--- src/rtl/cam_match_iter.sv ---
// Serialises a multi-hot CAM match line into ascending entry indices.
// One index per beat, with last flag and a latched hit count.
module cam_match_iter #(
    parameter int CAM_DEPTH = 16,
    localparam int CAM_INDEX_WIDTH = $clog2(CAM_DEPTH),
    localparam int CNT_WIDTH = $clog2(CAM_DEPTH + 1)
) (
    input  logic                       clk,
    input  logic                       rst,
    input  logic [CAM_DEPTH-1:0]       ml_i,
    input  logic                       ml_valid,
    output logic                       ml_ready,
    output logic [CAM_INDEX_WIDTH-1:0] idx_o,
    output logic                       idx_hit,
    output logic                       idx_last,
    output logic                       idx_valid,
    input  logic                       idx_ready,
    output logic [CNT_WIDTH-1:0]       hit_cnt_o
);

    typedef enum logic {IDLE, EMIT} state_t;

    localparam logic [CAM_DEPTH-1:0] ONE = CAM_DEPTH'(1);

    state_t                   state_q, state_d;
    logic [CAM_DEPTH-1:0]     pend_q, pend_d;
    logic [CNT_WIDTH-1:0]     cnt_q, cnt_d;
    logic [CAM_INDEX_WIDTH-1:0] low_idx;
    logic [CNT_WIDTH-1:0]     ml_pop;
    logic                     emit;
    logic                     single;
    logic                     accept;
    logic                     xfer;

    always_ff @(posedge clk or posedge rst) begin
        if (rst) begin
            state_q <= IDLE;
            pend_q  <= '0;
            cnt_q   <= '0;
        end else begin
            state_q <= state_d;
            pend_q  <= pend_d;
            cnt_q   <= cnt_d;
        end
    end

    // Descending scan so the lowest set bit wins.
    always_comb begin
        low_idx = '0;
        for (int i = CAM_DEPTH - 1; i >= 0; i--) begin
            if (pend_q[i]) low_idx = CAM_INDEX_WIDTH'(i);
        end
    end

    always_comb begin
        ml_pop = '0;
        for (int i = 0; i < CAM_DEPTH; i++) begin
            ml_pop = ml_pop + CNT_WIDTH'(ml_i[i]);
        end
    end

    assign emit   = (state_q == EMIT);
    assign single = ((pend_q & (pend_q - ONE)) == '0);
    assign xfer   = idx_valid & idx_ready;
    assign accept = ml_valid & ml_ready;

    always_comb begin
        state_d = state_q;
        pend_d  = pend_q;
        cnt_d   = cnt_q;
        if (xfer) pend_d = pend_q & (pend_q - ONE);
        if (accept) begin
            pend_d = ml_i;
            cnt_d  = ml_pop;
        end
        unique case (state_q)
            IDLE: if (accept) state_d = EMIT;
            EMIT: if (xfer && idx_last) state_d = accept ? EMIT : IDLE;
            default: state_d = IDLE;
        endcase
    end

    always_comb begin
        idx_valid = emit;
        idx_o     = emit ? low_idx : '0;
        idx_hit   = emit & (|pend_q);
        idx_last  = emit & single;
        hit_cnt_o = cnt_q;
        // Last-beat transfer frees the slot in the same cycle.
        ml_ready  = (state_q == IDLE) | (emit & idx_ready & single);
    end

endmodule

--- config.mk ---
export PLATFORM = ihp-sg13g2
export DESIGN_NAME = cam_match_iter
export DESIGN_NICKNAME = d
export VERILOG_FILES = /design/src/rtl/cam_match_iter.sv
export SDC_FILE = /design/constraint.sdc
export NUM_CORES = 1
export LEC_CHECK = 0
export BUFFER_PORTS_ARGS = -buffer_cell sg13g2_buf_2
export CORE_ASPECT_RATIO = 0.9
export CORE_MARGIN = 24
export CORE_UTILIZATION = 54
export CTS_BUF_LIST = sg13g2_buf_8
export DETAILED_ROUTE_END_ITERATION = 10
export PLACE_DENSITY = 0.91
export SLEW_MARGIN = 20
export SYNTH_ARGS = -nofsm -noshare
export SYNTH_HDL_FRONTEND = slang
export SYNTH_SLANG_ARGS = --single-unit
--- constraint.sdc ---
create_clock -name clk -period 1.9 [get_ports clk]
set_clock_uncertainty 0.1 [all_clocks]
set_input_delay 0.19 -clock clk [delete_from_list [all_inputs] [get_ports clk]]
set_output_delay 0.19 -clock clk [all_outputs]
set_load 0.01 [all_outputs]
Word-level counts from Yosys, hierarchy flattened:

Index checks and enable logic that the tools add are counted.

* logic and storage cells: 53
* input port bits: 20
* bits in registers: 22
* output and inout port bits: 13

* reduce and logical (&&, ||, !) cells: 4
* bitwise logic cells: 8
* muxes and demuxes: 22
* $add $sub $neg: 16

Operators with widths (number)
* 2-to-1 mux 4 bit: 17
* adder 5 x 1 -> 5 bit: 11
* 2-to-1 mux 16 bit: 2
* bitwise AND 16 bit: 1
* zero test 16 bit: 1
* OR reduction 16 bit: 1
* subtractor 16 x 1 -> 16 bit, second input constant: 1
* adder 4 x 1 -> 5 bit: 1
* bitwise AND 1 bit: 5
* adder 3 x 1 -> 4 bit: 1
* adder 2 x 1 -> 3 bit: 1
* adder 1 x 1 -> 2 bit: 1
* 2-to-1 mux 1 bit: 2
* one-hot mux 1 bit (2 select lines): 1
* nonzero test 2 bit: 1
* logical AND 1 bit: 1
* NOT 1 bit: 1
* bitwise OR 1 bit: 1

Logic depth before layout (Yosys ltp):

Gate-level depths: netlist of run 1.

* depth after elaboration: 17
* depth in mapped cells: 13
* mapped depth without buffers: 10

Worst setup path after synthesis of run 1:

OpenSTA, ideal clock, no wires.

* path type: register to register
* start: register pend_q[0]
* end: register pend_q[4]
* cell stages (with the launch flop): 14
* period minus slack after synthesis: 2070 ps
* library setup time: 118 ps
* buffers on the path: 3
* required time: 1682 ps
* setup slack: -170 ps
* arrival time: 1852 ps
* path through: dfrbpq_1 > or4_1 > buf_4 > nor4_2 > a22oi_1 > nor4_1 > nand4_1 > o21ai_1 > and2_1 > buf_8 > buf_16 > o21ai_1 > a22oi_1 > inv_1

* cells in the longest elaborated chain, start to end: 7
* elaborated cells between the ends (all ways): 9
* those cells by class: add/sub (1); mux (2); bitwise (4); reduce/logical (2)

RTL lines
* from (decl): line 26 `logic [CAM_DEPTH-1:0] pend_q, pend_d;`
* from (signal assigned): line 42 `pend_q <= pend_d;`
* subtractor 16 x 1 -> 16 bit: line 63 `assign single = ((pend_q & (pend_q - ONE)) == '0);`
* bitwise AND 16 bit *: line 63
* zero test 16 bit *: line 63
* bitwise AND 1 bit *: line 90 `ml_ready = (state_q == IDLE) | (emit & idx_ready & single);`
* bitwise OR 1 bit *: line 90
* net ml_ready: line 12 `output logic ml_ready,`
* bitwise AND 1 bit *: line 65 `assign accept = ml_valid & ml_ready;`
* 2-to-1 mux 16 bit or nonzero test 2 bit (tied branches)

Mark *: on every way through the listed nets, which the timed path passes. The rest lies on a longest branch. The select of a mux whose other input is x is not followed.
A chain may end at the register's enable or synchronous reset.

Worst setup path after layout of run 1:

* start: register pend_q[2]
* end: register pend_q[7]

* cells in the longest elaborated chain, start to end: 7
* elaborated cells between the ends (all ways): 9
* those cells by class: add/sub (1); mux (2); bitwise (4); reduce/logical (2)

RTL lines (line)
* subtractor 16 x 1 -> 16 bit: 63, 71
* bitwise AND 16 bit *: 63, 71
* zero test 16 bit: 63
* bitwise AND 1 bit: 90
* bitwise OR 1 bit: 90
* bitwise AND 1 bit: 65
* 2-to-1 mux 16 bit or nonzero test 2 bit (tied branches)

Mark *: on every way between the ends. The rest lies on a longest branch, timed or not. The select of a mux whose other input is x is not followed.

==> results of run 1 <==
-- sequential cells by signal (all words and copies together), names as in the netlist --
register and count:
idx_valid 1, pend_q 16, hit_cnt_o 5
-- metal layers --
layer   vias up  track usage  wire length, um
Metal3      147       0.1089             3795
Metal4        4     0.007001              920
Metal2     1118       0.1966             4719
Metal5        -            0               14
Metal1     1283            -                -
-- final cells by class --
class,count,share of cell area
Clock inverter,3,0.003396
Clock buffer,5,0.02453
Inverter,35,0.03962
Timing Repair Buffer,126,0.2177
Sequential cell,22,0.2253
Multi-Input combinational cell,226,0.4894
-- report_power, final --
part / internal (mW) / switching, mW / total (mW)
logic: 0.944 / 1.09 / 2.04
clock network: 0.199 / 0.126 / 0.325
registers: 0.891 / 0.107 / 0.999
total: 2.03 / 1.33 / 3.36
-- tightest hold or removal path, delay by kind of cell --
| kind | cells | cell delay, ns |
|---|---|---|
| AO/OA/AOI/OAI | 1 | 0.04 |
| buffers and inverters | 1 | 0.08 |
| AND/OR/NAND/NOR | 1 | 0.04 |
-- worst paths after layout --
| check | start | endpoint | slack (ns) |
|---|---|---|---|
| max | pend_q[2]$_DFFE_PP0P_ | pend_q[7]$_DFFE_PP0P_ | -0.15 |
| min | ml_i[2] | pend_q[2]$_DFFE_PP0P_ | 0.14 |
| max reg2reg | pend_q[2]$_DFFE_PP0P_ | pend_q[7]$_DFFE_PP0P_ | -0.15 |
| min reg2reg | hit_cnt_o[1]$_DFFE_PP0P_ | hit_cnt_o[1]$_DFFE_PP0P_ | 0.19 |
| max in group asynchronous | rst | pend_q[15]$_DFFE_PP0P_ | 1.07 |
| min in group asynchronous | rst | pend_q[7]$_DFFE_PP0P_ | 0.33 |
-- layout by cell type, fill, tap and decap left out, drive strengths merged --
| cell type | n |
|---|---|
| o21ai | 43 |
| xor2 | 3 |
| nor4 | 10 |
| nand2 | 28 |
| a221oi | 4 |
| nor3 | 11 |
| a22oi | 16 |
| inv | 38 |
| buf | 131 |
| nor2b | 5 |
| a21o | 11 |
| xnor2 | 19 |
| nand2b | 4 |
| nand4 | 5 |
| mux2 | 2 |
| or4 | 2 |
| and4 | 3 |
| nand3 | 3 |
| nor2 | 15 |
| dfrbpq | 22 |
| and2 | 10 |
| and3 | 3 |
| or2 | 9 |
| a21oi | 20 |
-- cells in the mapped netlist --
library cell  instances
or2_1                 7
xnor2_1              19
nor2b_1               5
nand2_2               1
a22oi_1              16
and4_1                2
nor4_2                1
or4_1                 2
buf_8                 3
nor2_1               15
nand3_1               3
nand2_1              27
inv_1                35
mux2_1                2
and3_2                1
a221oi_1              4
buf_4                 1
a21o_1               11
buf_1                 5
and4_2                1
buf_2                 2
a21oi_1              20
nor4_1                9
nand2b_1              4
nor3_1               11
xor2_1                3
nand4_1               5
or2_2                 2
and2_1               10
o21ai_1              43
buf_16                1
and3_1                2
dfrbpq_1             22
-- logic make-up after synthesis --
group,after synthesis
AO/OA/AOI/OAI,94
XOR/XNOR,22
buffers and inverters,47
flip-flops,22
multiplexers,2
AND/OR/NAND/NOR,108
-- repair_timing --
item | CTS | global route
setup endpoints to repair | 22 | 23
cloned | 0 | 0
setup buffers | 8 | 5
gates resized for setup | 10 | 6
pin swaps | 3 | 14
==> flow_summary_export.csv, run 1 <==
group,metric,value,unit
cells_and_area,final_core_util,0.7280,
cts,numCtsBuffers,5,
drt,routed_wl,9.450,mm
worst_setup_path,arrival,1.98,ns
logic_synthesis,synth_xor_area_frac,0.08541,
sta,setup_slack,-0.1465,ns
min_path,hold_class,"in2reg",
logic_synthesis,synth_comb_area_leader,"simple AND/OR/NAND/NOR gates",
drt,vias_per_cell,6.120,
placed_design,dpl.cell_count,398,
cts,cts.htree.levels,2,
placed_design,placed_cell_area,4473,sq um
power_and_ir_drop,leakage,143.1,nW
cells_and_area,drive_above_1_share,0.1751,
logic_synthesis,avgSynthCellArea,12.68,sq um
worst_setup_path,crit_type,"reg2reg",
placed_design,port_buffers,32,
drt,firstDrtPassIters,4,
min_path,hold_depth,3,
cells_and_area,multi_input_area,2353,sq um
logic_synthesis,ys_seq_area_frac,0.2883,
sta,slew_viol_final,0,
floorplanning,die_w,135.7,um
power_and_ir_drop,vdd_drop_max,4.555,mV
cts,cts_buffer_depth,2,
floorplanning,die_y,126.9,um
cells_and_area,finalInstanceArea,4808,sq um
drt,drc,0,
cts,clk_latency,0.15,ns
worst_setup_path,setup.worst_path.end_class,"flip-flop",
logic_synthesis,synthesis.nets,315,
global_route,grt_antenna_before_repair,0,
logic_synthesis,synth-compound-area-share,0.2522,
sta,tightest_slew,0.2482,ns
sta,period_needed,2.046,ns
sta,fin_crit_sh,1.077,
cells_and_area,seq_area,1083,sq um
placed_design,dp_hpwl,7.309,mm
drt,antenna_left,0,
global_route,grtUsageTotal,0.07540,
floorplanning,tap_cells,0,
logic_synthesis,netlist_area,3739,sq um
cells_and_area,final_cells,417,
logic_synthesis,synthSimpleGateAreaFrac,0.2640,
worst_setup_path,cp_top_family,"simple AND/OR/NAND/NOR gates",
run_status,status,"complete, but fails checks",
cells_and_area,num-fill-cells,321,
logic_synthesis,synthCells,295,
worst_setup_path,worst_setup_path_start_kind,"flip-flop",
logic_synthesis,synth_seq_cells,22,
floorplanning,initial_core_util,0.5662,
floorplanning,ioPinCount,33,
sta,fmax,488.7,MHz
worst_setup_path,path_cells,"buf_1, or4_1, nor4_2, a21oi_1, nor4_2, nand4_1, o21ai_1, and2_2, buf_2, o21ai_1, a22oi_1, inv_1",
worst_setup_path,critPathRequiredTime,1.83,ns
placed_design,place_ws,-0.1473,ns
global_route,grt_overflow_total,0,
cells_and_area,antenna_cells,0,
sta,hold_slack,0.1445,ns
logic_synthesis,yosys.area.top_type_share,0.2883,
run,max-cap-violations,0,
cts,cts-hold-fix-buffers,0,
run_status,violations,"negative setup slack",
placed_design,gp_congestion,0.5062,
drt,wl_per_cell,22.66,um
sta,relSlewSlack,0.9010,
worst_setup_path,cp_max_fo,6,
worst_setup_path,worst_path_max_delay_cell,"or4_1",
cts,root_buffer,"buf_8",
worst_setup_path,slowest_delay,0.22,ns
floorplanning,core-area,6604,sq um
global_route,grt_pass1_wl,14.95,mm
worst_setup_path,reg2reg_depth,12,
power_and_ir_drop,power-per-cell-area,699.3,nW/um^2
cells_and_area,fin_nets,436,
floorplanning,rows,20,
sta,grt_setup_unrepaired,"yes",
sta,fin_setup_tns,-1.792,ns
power_and_ir_drop,power,3.362,mW
logic_synthesis,synthMuxAreaShare,0.009706,
worst_setup_path,path_depth,12,
sta,hold_violations,0,
global_route,grt_pass1_vias,2462,
cts,cts_tree,"done",
sta,drv_fanout,0,
sta,setup_viol,21,
logic_synthesis,yosysTopAreaCell,"dfrbpq_1",
floorplanning,die_area,17230,sq um
worst_setup_path,critPathBufInv,3,
cts,clk_transition_reported_paths,0.03,ns
logic_synthesis,yosys_warnings,1,
cells_and_area,area_growth,28.58,%
cts,clock_sinks,22,
global_route,grt_max_degree,9,
drt,drt_iter0_markers,233,
drt,num_vias,2552,
logic_synthesis,ys_top_cells_by_area,"dfrbpq_1, o21ai_1, xnor2_1",
logic_synthesis,synth_cell_types,33,
No activity file was read; power rests on OpenSTA's default activity.
==> inputs of run 2 (changes only) <==
--- a/config.mk
+++ b/config.mk
@@ -6,9 +6,12 @@
 export NUM_CORES = 1
 export LEC_CHECK = 0
 export BUFFER_PORTS_ARGS = -buffer_cell sg13g2_buf_2
+export CAP_MARGIN = 0
+export CELL_PAD_IN_SITES_DETAIL_PLACEMENT = 1
+export CELL_PAD_IN_SITES_GLOBAL_PLACEMENT = 1
 export CORE_ASPECT_RATIO = 0.9
 export CORE_MARGIN = 24
-export CORE_UTILIZATION = 54
+export CORE_UTILIZATION = 41
 export CTS_BUF_LIST = sg13g2_buf_8
 export DETAILED_ROUTE_END_ITERATION = 10
 export PLACE_DENSITY = 0.91
==> run 2 against run 1 <==
Effect of this change:
- the run still ends with negative setup slack unresolved
- register-to-register slack about the same
- utilization down 12 points
- die area up 20%
- design area up 9.8%
- worst setup slack worse by 0.016 ns
- global-route usage up 0.78 points
- sequential power about the same
- non-clock buffer count up 25
- maximum frequency down 0.80%
==> flow_summary_export.csv, run 2 (synthesized netlist as in run 1, its figures left out) <==
group,metric,value,unit
sta,fin_setup_tns,-2.245,ns
cells_and_area,antenna_cells,0,
worst_setup_path,worst_setup_path_start_kind,"input port",
cts,root_buffer,"buf_8",
global_route,grtUsageTotal,0.08323,
floorplanning,tap_cells,0,
cells_and_area,regMostFlops,"pend_q",
run,max-cap-violations,0,
sta,fmax,484.7,MHz
drt,firstDrtPassIters,4,
floorplanning,core-area,8722,sq um
cells_and_area,seq_area,1083,sq um
drt,antenna_left,0,
run_status,violations,"negative setup slack",
sta,relSlewSlack,0.8785,
placed_design,dp_hpwl,8.793,mm
global_route,grt_pass1_vias,2773,
worst_setup_path,cp_max_fo,4,
cts,clk_transition_reported_paths,0.03,ns
cts,numCtsBuffers,5,
sta,slew_viol_final,0,
sta,period_needed,2.063,ns
global_route,grt_antenna_before_repair,0,
floorplanning,die_w,148.7,um
placed_design,place_ws,-0.2766,ns
sta,setup_slack,-0.1629,ns
floorplanning,ioPinCount,33,
sta,hold_violations,0,
sta,hold_slack,0.1487,ns
worst_setup_path,crit_top_cell,"buf_1",
drt,num_vias,2848,
floorplanning,die_y,138.6,um
worst_setup_path,slowest_delay,0.19,ns
min_path,hold_class,"in2reg",
cts,clock_sinks,22,
worst_setup_path,critPathBufInv,4,
drt,wl_per_cell,29.58,um
worst_setup_path,critPathRequiredTime,1.82,ns
sta,grt_setup_unrepaired,"yes",
worst_setup_path,worst_path_max_delay_cell,"xnor2_1",
cells_and_area,fin_nets,461,
cts,cts-hold-fix-buffers,0,
cells_and_area,drive_above_1_share,0.1950,
floorplanning,rows,23,
drt,vias_per_cell,6.458,
cells_and_area,area_growth,41.19,%
cts,clk_latency,0.15,ns
placed_design,port_buffers,32,
cells_and_area,final_cell_mix,"buf_1, buf_2, o21ai_1",
worst_setup_path,path_cells,"buf_16, xor2_1, buf_1, xor2_1, xnor2_1, or4_1, nand4_1, buf_1, nor4_2, nor4_2, and3_2, buf_1, xnor2_1, o21ai_1",
run_status,status,"complete, but fails checks",
cells_and_area,final_common_cell,"buf_1",
worst_setup_path,crit_type,"in2reg",
power_and_ir_drop,leakage,194.6,nW
drt,drc,0,
power_and_ir_drop,power-per-cell-area,733.9,nW/um^2
cts,cts_tree,"done",
floorplanning,die_area,20610,sq um
cells_and_area,largest_reg_flops,16,
cells_and_area,num-fill-cells,667,
sta,drv_fanout,0,
sta,setup_viol,22,
drt,drt_iter0_markers,344,
cts,cts.htree.levels,2,
global_route,grt_overflow_total,0,
drt,routed_wl,13.05,mm
power_and_ir_drop,vdd_drop_max,6.334,mV
worst_setup_path,setup.worst_path.end_class,"flip-flop",
floorplanning,initial_core_util,0.4287,
sta,tightest_slew,0.3046,ns
global_route,grt_pass1_wl,19.31,mm
cts,cts_buffer_depth,2,
cells_and_area,multi_input_area,2379,sq um
global_route,grt_max_degree,9,
placed_design,gp_congestion,0.4998,
worst_setup_path,cp_top_family,"simple AND/OR/NAND/NOR gates",
sta,fin_crit_sh,1.086,
worst_setup_path,arrival,1.98,ns
-- run 2: area by class of cell --
type | instances | share of cell area
multi-input cells | 226 | 0.4505
inverters | 35 | 0.03608
clock inverters | 2 | 0.002062
clock buffers | 5 | 0.02234
flip-flops and latches | 22 | 0.2052
repair buffers | 151 | 0.2838
-- run 2: tightest hold or removal path: stages --
cell and delay, ns:
buf_2 0.09, nand2_1 0.04, o21ai_1 0.04
-- run 2: worst paths after layout --
check,cells past startpoint,to,slack (ns),start
setup / recovery,14,hit_cnt_o[2]$_DFFE_PP0P_,-0.16,ml_i[7]
hold / removal,3,pend_q[1]$_DFFE_PP0P_,0.15,ml_i[1]
setup reg to reg,13,pend_q[7]$_DFFE_PP0P_,-0.14,pend_q[1]$_DFFE_PP0P_
hold reg to reg,2,hit_cnt_o[0]$_DFFE_PP0P_,0.20,hit_cnt_o[0]$_DFFE_PP0P_
max in group asynchronous,3,pend_q[10]$_DFFE_PP0P_,1.08,rst
min in group asynchronous,2,pend_q[7]$_DFFE_PP0P_,0.31,rst
-- run 2: routing by layer --
layer   wire, um  global-route usage  vias up
Metal5        20                   0        -
Metal4      1146            0.009894        2
Metal3      4946              0.1153      170
Metal2      6932              0.2201     1335
Metal1         -                   -     1341
-- run 2: report_power, final --
group          total [mW]  switching [mW]  internal, mW
registers            1.01           0.116         0.891
logic                2.53            1.29          1.24
clock network       0.335           0.137         0.198
total                3.87            1.55          2.33
-- run 2: repair_timing --
action,in CTS,in global routing
setup buffers,28,17
pin swaps,25,29
gates cloned,0,0
gates resized for setup,19,29
setup endpoints to repair,17,24
-- run 2: stage by stage --
stage	instance area (sq um)	std cells	util	power, mW
finish	5280	441	0.6054	3.875
global route	5280	441	0.6054	4.128
CTS	5033	432	0.5771	3.550
detailed placement	4521	397	0.5184	2.924
global placement	4521	397	0.5184	2.815
floorplan	3743	295	-	2.186
==> inputs of run 3 (changes only) <==
--- a/config.mk
+++ b/config.mk
@@ -10,12 +10,11 @@
 export CELL_PAD_IN_SITES_DETAIL_PLACEMENT = 1
 export CELL_PAD_IN_SITES_GLOBAL_PLACEMENT = 1
 export CORE_ASPECT_RATIO = 0.9
-export CORE_MARGIN = 24
 export CORE_UTILIZATION = 41
 export CTS_BUF_LIST = sg13g2_buf_8
 export DETAILED_ROUTE_END_ITERATION = 10
 export PLACE_DENSITY = 0.91
-export SLEW_MARGIN = 20
+export RECOVER_POWER = 25
 export SYNTH_ARGS = -nofsm -noshare
 export SYNTH_HDL_FRONTEND = slang
 export SYNTH_SLANG_ARGS = --single-unit
==> run 3 against run 2 <==
Effect of this change:
- combinational power is essentially flat
- clock-buffer cell count unchanged
- via count shrank 1.9%
- design area fell by 2.4%
- the run still ends with negative setup slack unresolved
- clock power is 1% lower
- critical path depth is 3 lower
- global-route usage grew 1.5 points
- largest power group unchanged
- sequential power is essentially flat
- non-clock buffer count is 18 lower
==> flow_summary_export.csv, run 3 (synthesized netlist as in run 1, its figures left out) <==
group,metric,value,unit
cts,clk_transition_reported_paths,0.03,ns
cells_and_area,num-fill-cells,663,
global_route,grt_antenna_before_repair,0,
cells_and_area,largest_reg_flops,16,
cells_and_area,drive_above_1_share,0.1986,
worst_setup_path,cp_top_family,"simple AND/OR/NAND/NOR gates",
floorplanning,die_y,125.6,um
worst_setup_path,path_cells,"or4_1, o21ai_1, nand2_1, nor4_2, nand4_1, o21ai_1, buf_2, nand2_2, a21o_1, a22oi_1, inv_1",
cts,cts_buffer_depth,2,
floorplanning,tap_cells,0,
worst_setup_path,arrival,2.03,ns
worst_setup_path,crit_type,"reg2reg",
placed_design,placed_cell_area,4512,sq um
sta,drv_fanout,0,
global_route,grt_pass1_vias,2661,
cts,numCtsBuffers,5,
global_route,grt_pass1_wl,18.66,mm
power_and_ir_drop,power_frac_comb,0.655,
floorplanning,die_area,17040,sq um
floorplanning,die_w,135.7,um
sta,fmax,473.3,MHz
worst_setup_path,critPathBufInv,2,
cts,cts_tree,"done",
global_route,grt_overflow_total,0,
sta,relSlewSlack,0.8622,
cells_and_area,final_common_cell,"buf_1",
worst_setup_path,slowest_delay,0.27,ns
drt,vias_per_cell,6.603,
cells_and_area,antenna_cells,0,
worst_setup_path,cp_max_fo,4,
global_route,grtUsageTotal,0.09780,
floorplanning,ioPinCount,33,
sta,setup_viol,22,
drt,drt_iter0_markers,233,
drt,antenna_left,0,
sta,grt_setup_unrepaired,"yes",
power_and_ir_drop,power_switching,1.564,mW
cells_and_area,area_growth,37.80,%
worst_setup_path,crit_top_cell,"o21ai_1",
floorplanning,initial_core_util,0.4287,
cts,cts.htree.levels,2,
drt,drc,0,
sta,slew_viol_final,0,
cells_and_area,regMostFlops,"pend_q",
power_and_ir_drop,internal-power,2.285,mW
run,max-cap-violations,0,
power_and_ir_drop,vdd_drop_max,7.237,mV
placed_design,dpl.cell_count,395,
cells_and_area,final_cells,423,
placed_design,port_buffers,32,
cts,clk_latency,0.15,ns
worst_setup_path,worst_setup_path_start_kind,"flip-flop",
drt,wl_per_cell,30.10,um
min_path,hold_class,"in2reg",
power_and_ir_drop,switching_share,0.4064,
placed_design,gp_congestion,0.4716,
drt,num_vias,2793,
cells_and_area,fin_nets,443,
floorplanning,core-area,8722,sq um
power_and_ir_drop,seqPwrFrac,0.259,
power_and_ir_drop,leakage,203.1,nW
sta,setup_slack,-0.2130,ns
run_status,violations,"negative setup slack",
sta,fin_crit_sh,1.112,
cells_and_area,finalInstanceArea,5153,sq um
worst_setup_path,worst_path_max_delay_cell,"or4_1",
sta,tightest_slew,0.3456,ns
power_and_ir_drop,power-per-cell-area,747.0,nW/um^2
run_status,status,"complete, but fails checks",
global_route,grt_max_degree,9,
drt,routed_wl,12.73,mm
worst_setup_path,critPathRequiredTime,1.82,ns
placed_design,dp_hpwl,8.528,mm
worst_setup_path,setup.worst_path.end_class,"flip-flop",
cts,root_buffer,"buf_8",
cells_and_area,final_cell_mix,"buf_1, o21ai_1, buf_2",
power_and_ir_drop,p_clk_frac,0.086,
cts,clock_sinks,22,
sta,hold_violations,0,
floorplanning,rows,23,
sta,period_needed,2.113,ns
drt,firstDrtPassIters,4,
==> run 3: area by class of cell <==
cell class	count	area (sq um)	area share
inverter	35	190.5	0.03697
clock buffer	5	117.9	0.02289
timing repair buffer	133	1377	0.2673
multi-input combinational	226	2375	0.4609
clock inverter	2	10.89	0.002113
sequential	22	1081	0.2099
==> run 3: final timing paths <==
check	from	endpoint	slack [ns]	depth (start not counted)
worst max-delay path	pend_q[0]$_DFFE_PP0P_	pend_q[13]$_DFFE_PP0P_	-0.21	11
worst min-delay path	ml_i[2]	pend_q[2]$_DFFE_PP0P_	0.13	3
worst max register to register	pend_q[0]$_DFFE_PP0P_	pend_q[13]$_DFFE_PP0P_	-0.21	11
worst min register to register	hit_cnt_o[1]$_DFFE_PP0P_	hit_cnt_o[1]$_DFFE_PP0P_	0.20	2
max in group asynchronous	rst	pend_q[15]$_DFFE_PP0P_	1.09	3
min in group asynchronous	rst	pend_q[5]$_DFFE_PP0P_	0.28	2
==> run 3: per-layer routing <==
metal / wire (um) / part of all wire / vias to the layer above / GRT usage
Metal5: 16 / 0.0013 / - / 0
Metal4: 1258 / 0.099 / 2 / 0.01130
Metal3: 4636 / 0.36 / 157 / 0.1272
Metal2: 6820 / 0.54 / 1328 / 0.2691
Metal1: - / - / 1306 / -
==> run 3: repair_timing <==
| item | CTS | global route |
|---|---|---|
| setup buffers | 11 | 11 |
| hold buffers | 0 | 0 |
| resized for setup | 16 | 28 |
| pin swaps | 18 | 33 |
| setup endpoints to repair | 22 | 23 |
==> run 3: worst reg2reg max path: cells and delay by family (launching register included) <==
kind / cells / stage delay [ns]
compound gates: 4 / 0.66
buf+inv: 2 / 0.20
flops: 1 / 0.19
simple gates: 5 / 0.84
==> run 3: power by group through the flow <==
stage | combinational, mW | clock [mW] | sequential (mW)
6_report | 2.52 | 0.331 | 0.997
5_1_grt | 2.71 | 0.348 | 1.02
4_1_cts | 2.18 | 0.324 | 0.991
3_5_place_dp | 1.94 | 0 | 0.996
3_3_place_gp | 1.82 | 0 | 0.988
2_1_floorplan | 1.18 | 0 | 1.00
==> run 3: through the flow <==
step	power (mW)	setup TNS [ns]	hold WS (ns)	utilization	worst slack, ns
5_1_grt	4.077	-5.909	0.1280	0.5908	-0.3400
6_report	3.849	-3.343	0.1307	0.5908	-0.2130
3_3_place_gp	2.809	-1.639	0.1742	0.5174	-0.1364
4_1_cts	3.500	-0.6366	0.1302	0.5596	-0.06514
2_1_floorplan	2.186	-1.147	0.1856	-	-0.09590
3_5_place_dp	2.934	-3.121	0.1960	0.5174	-0.2461
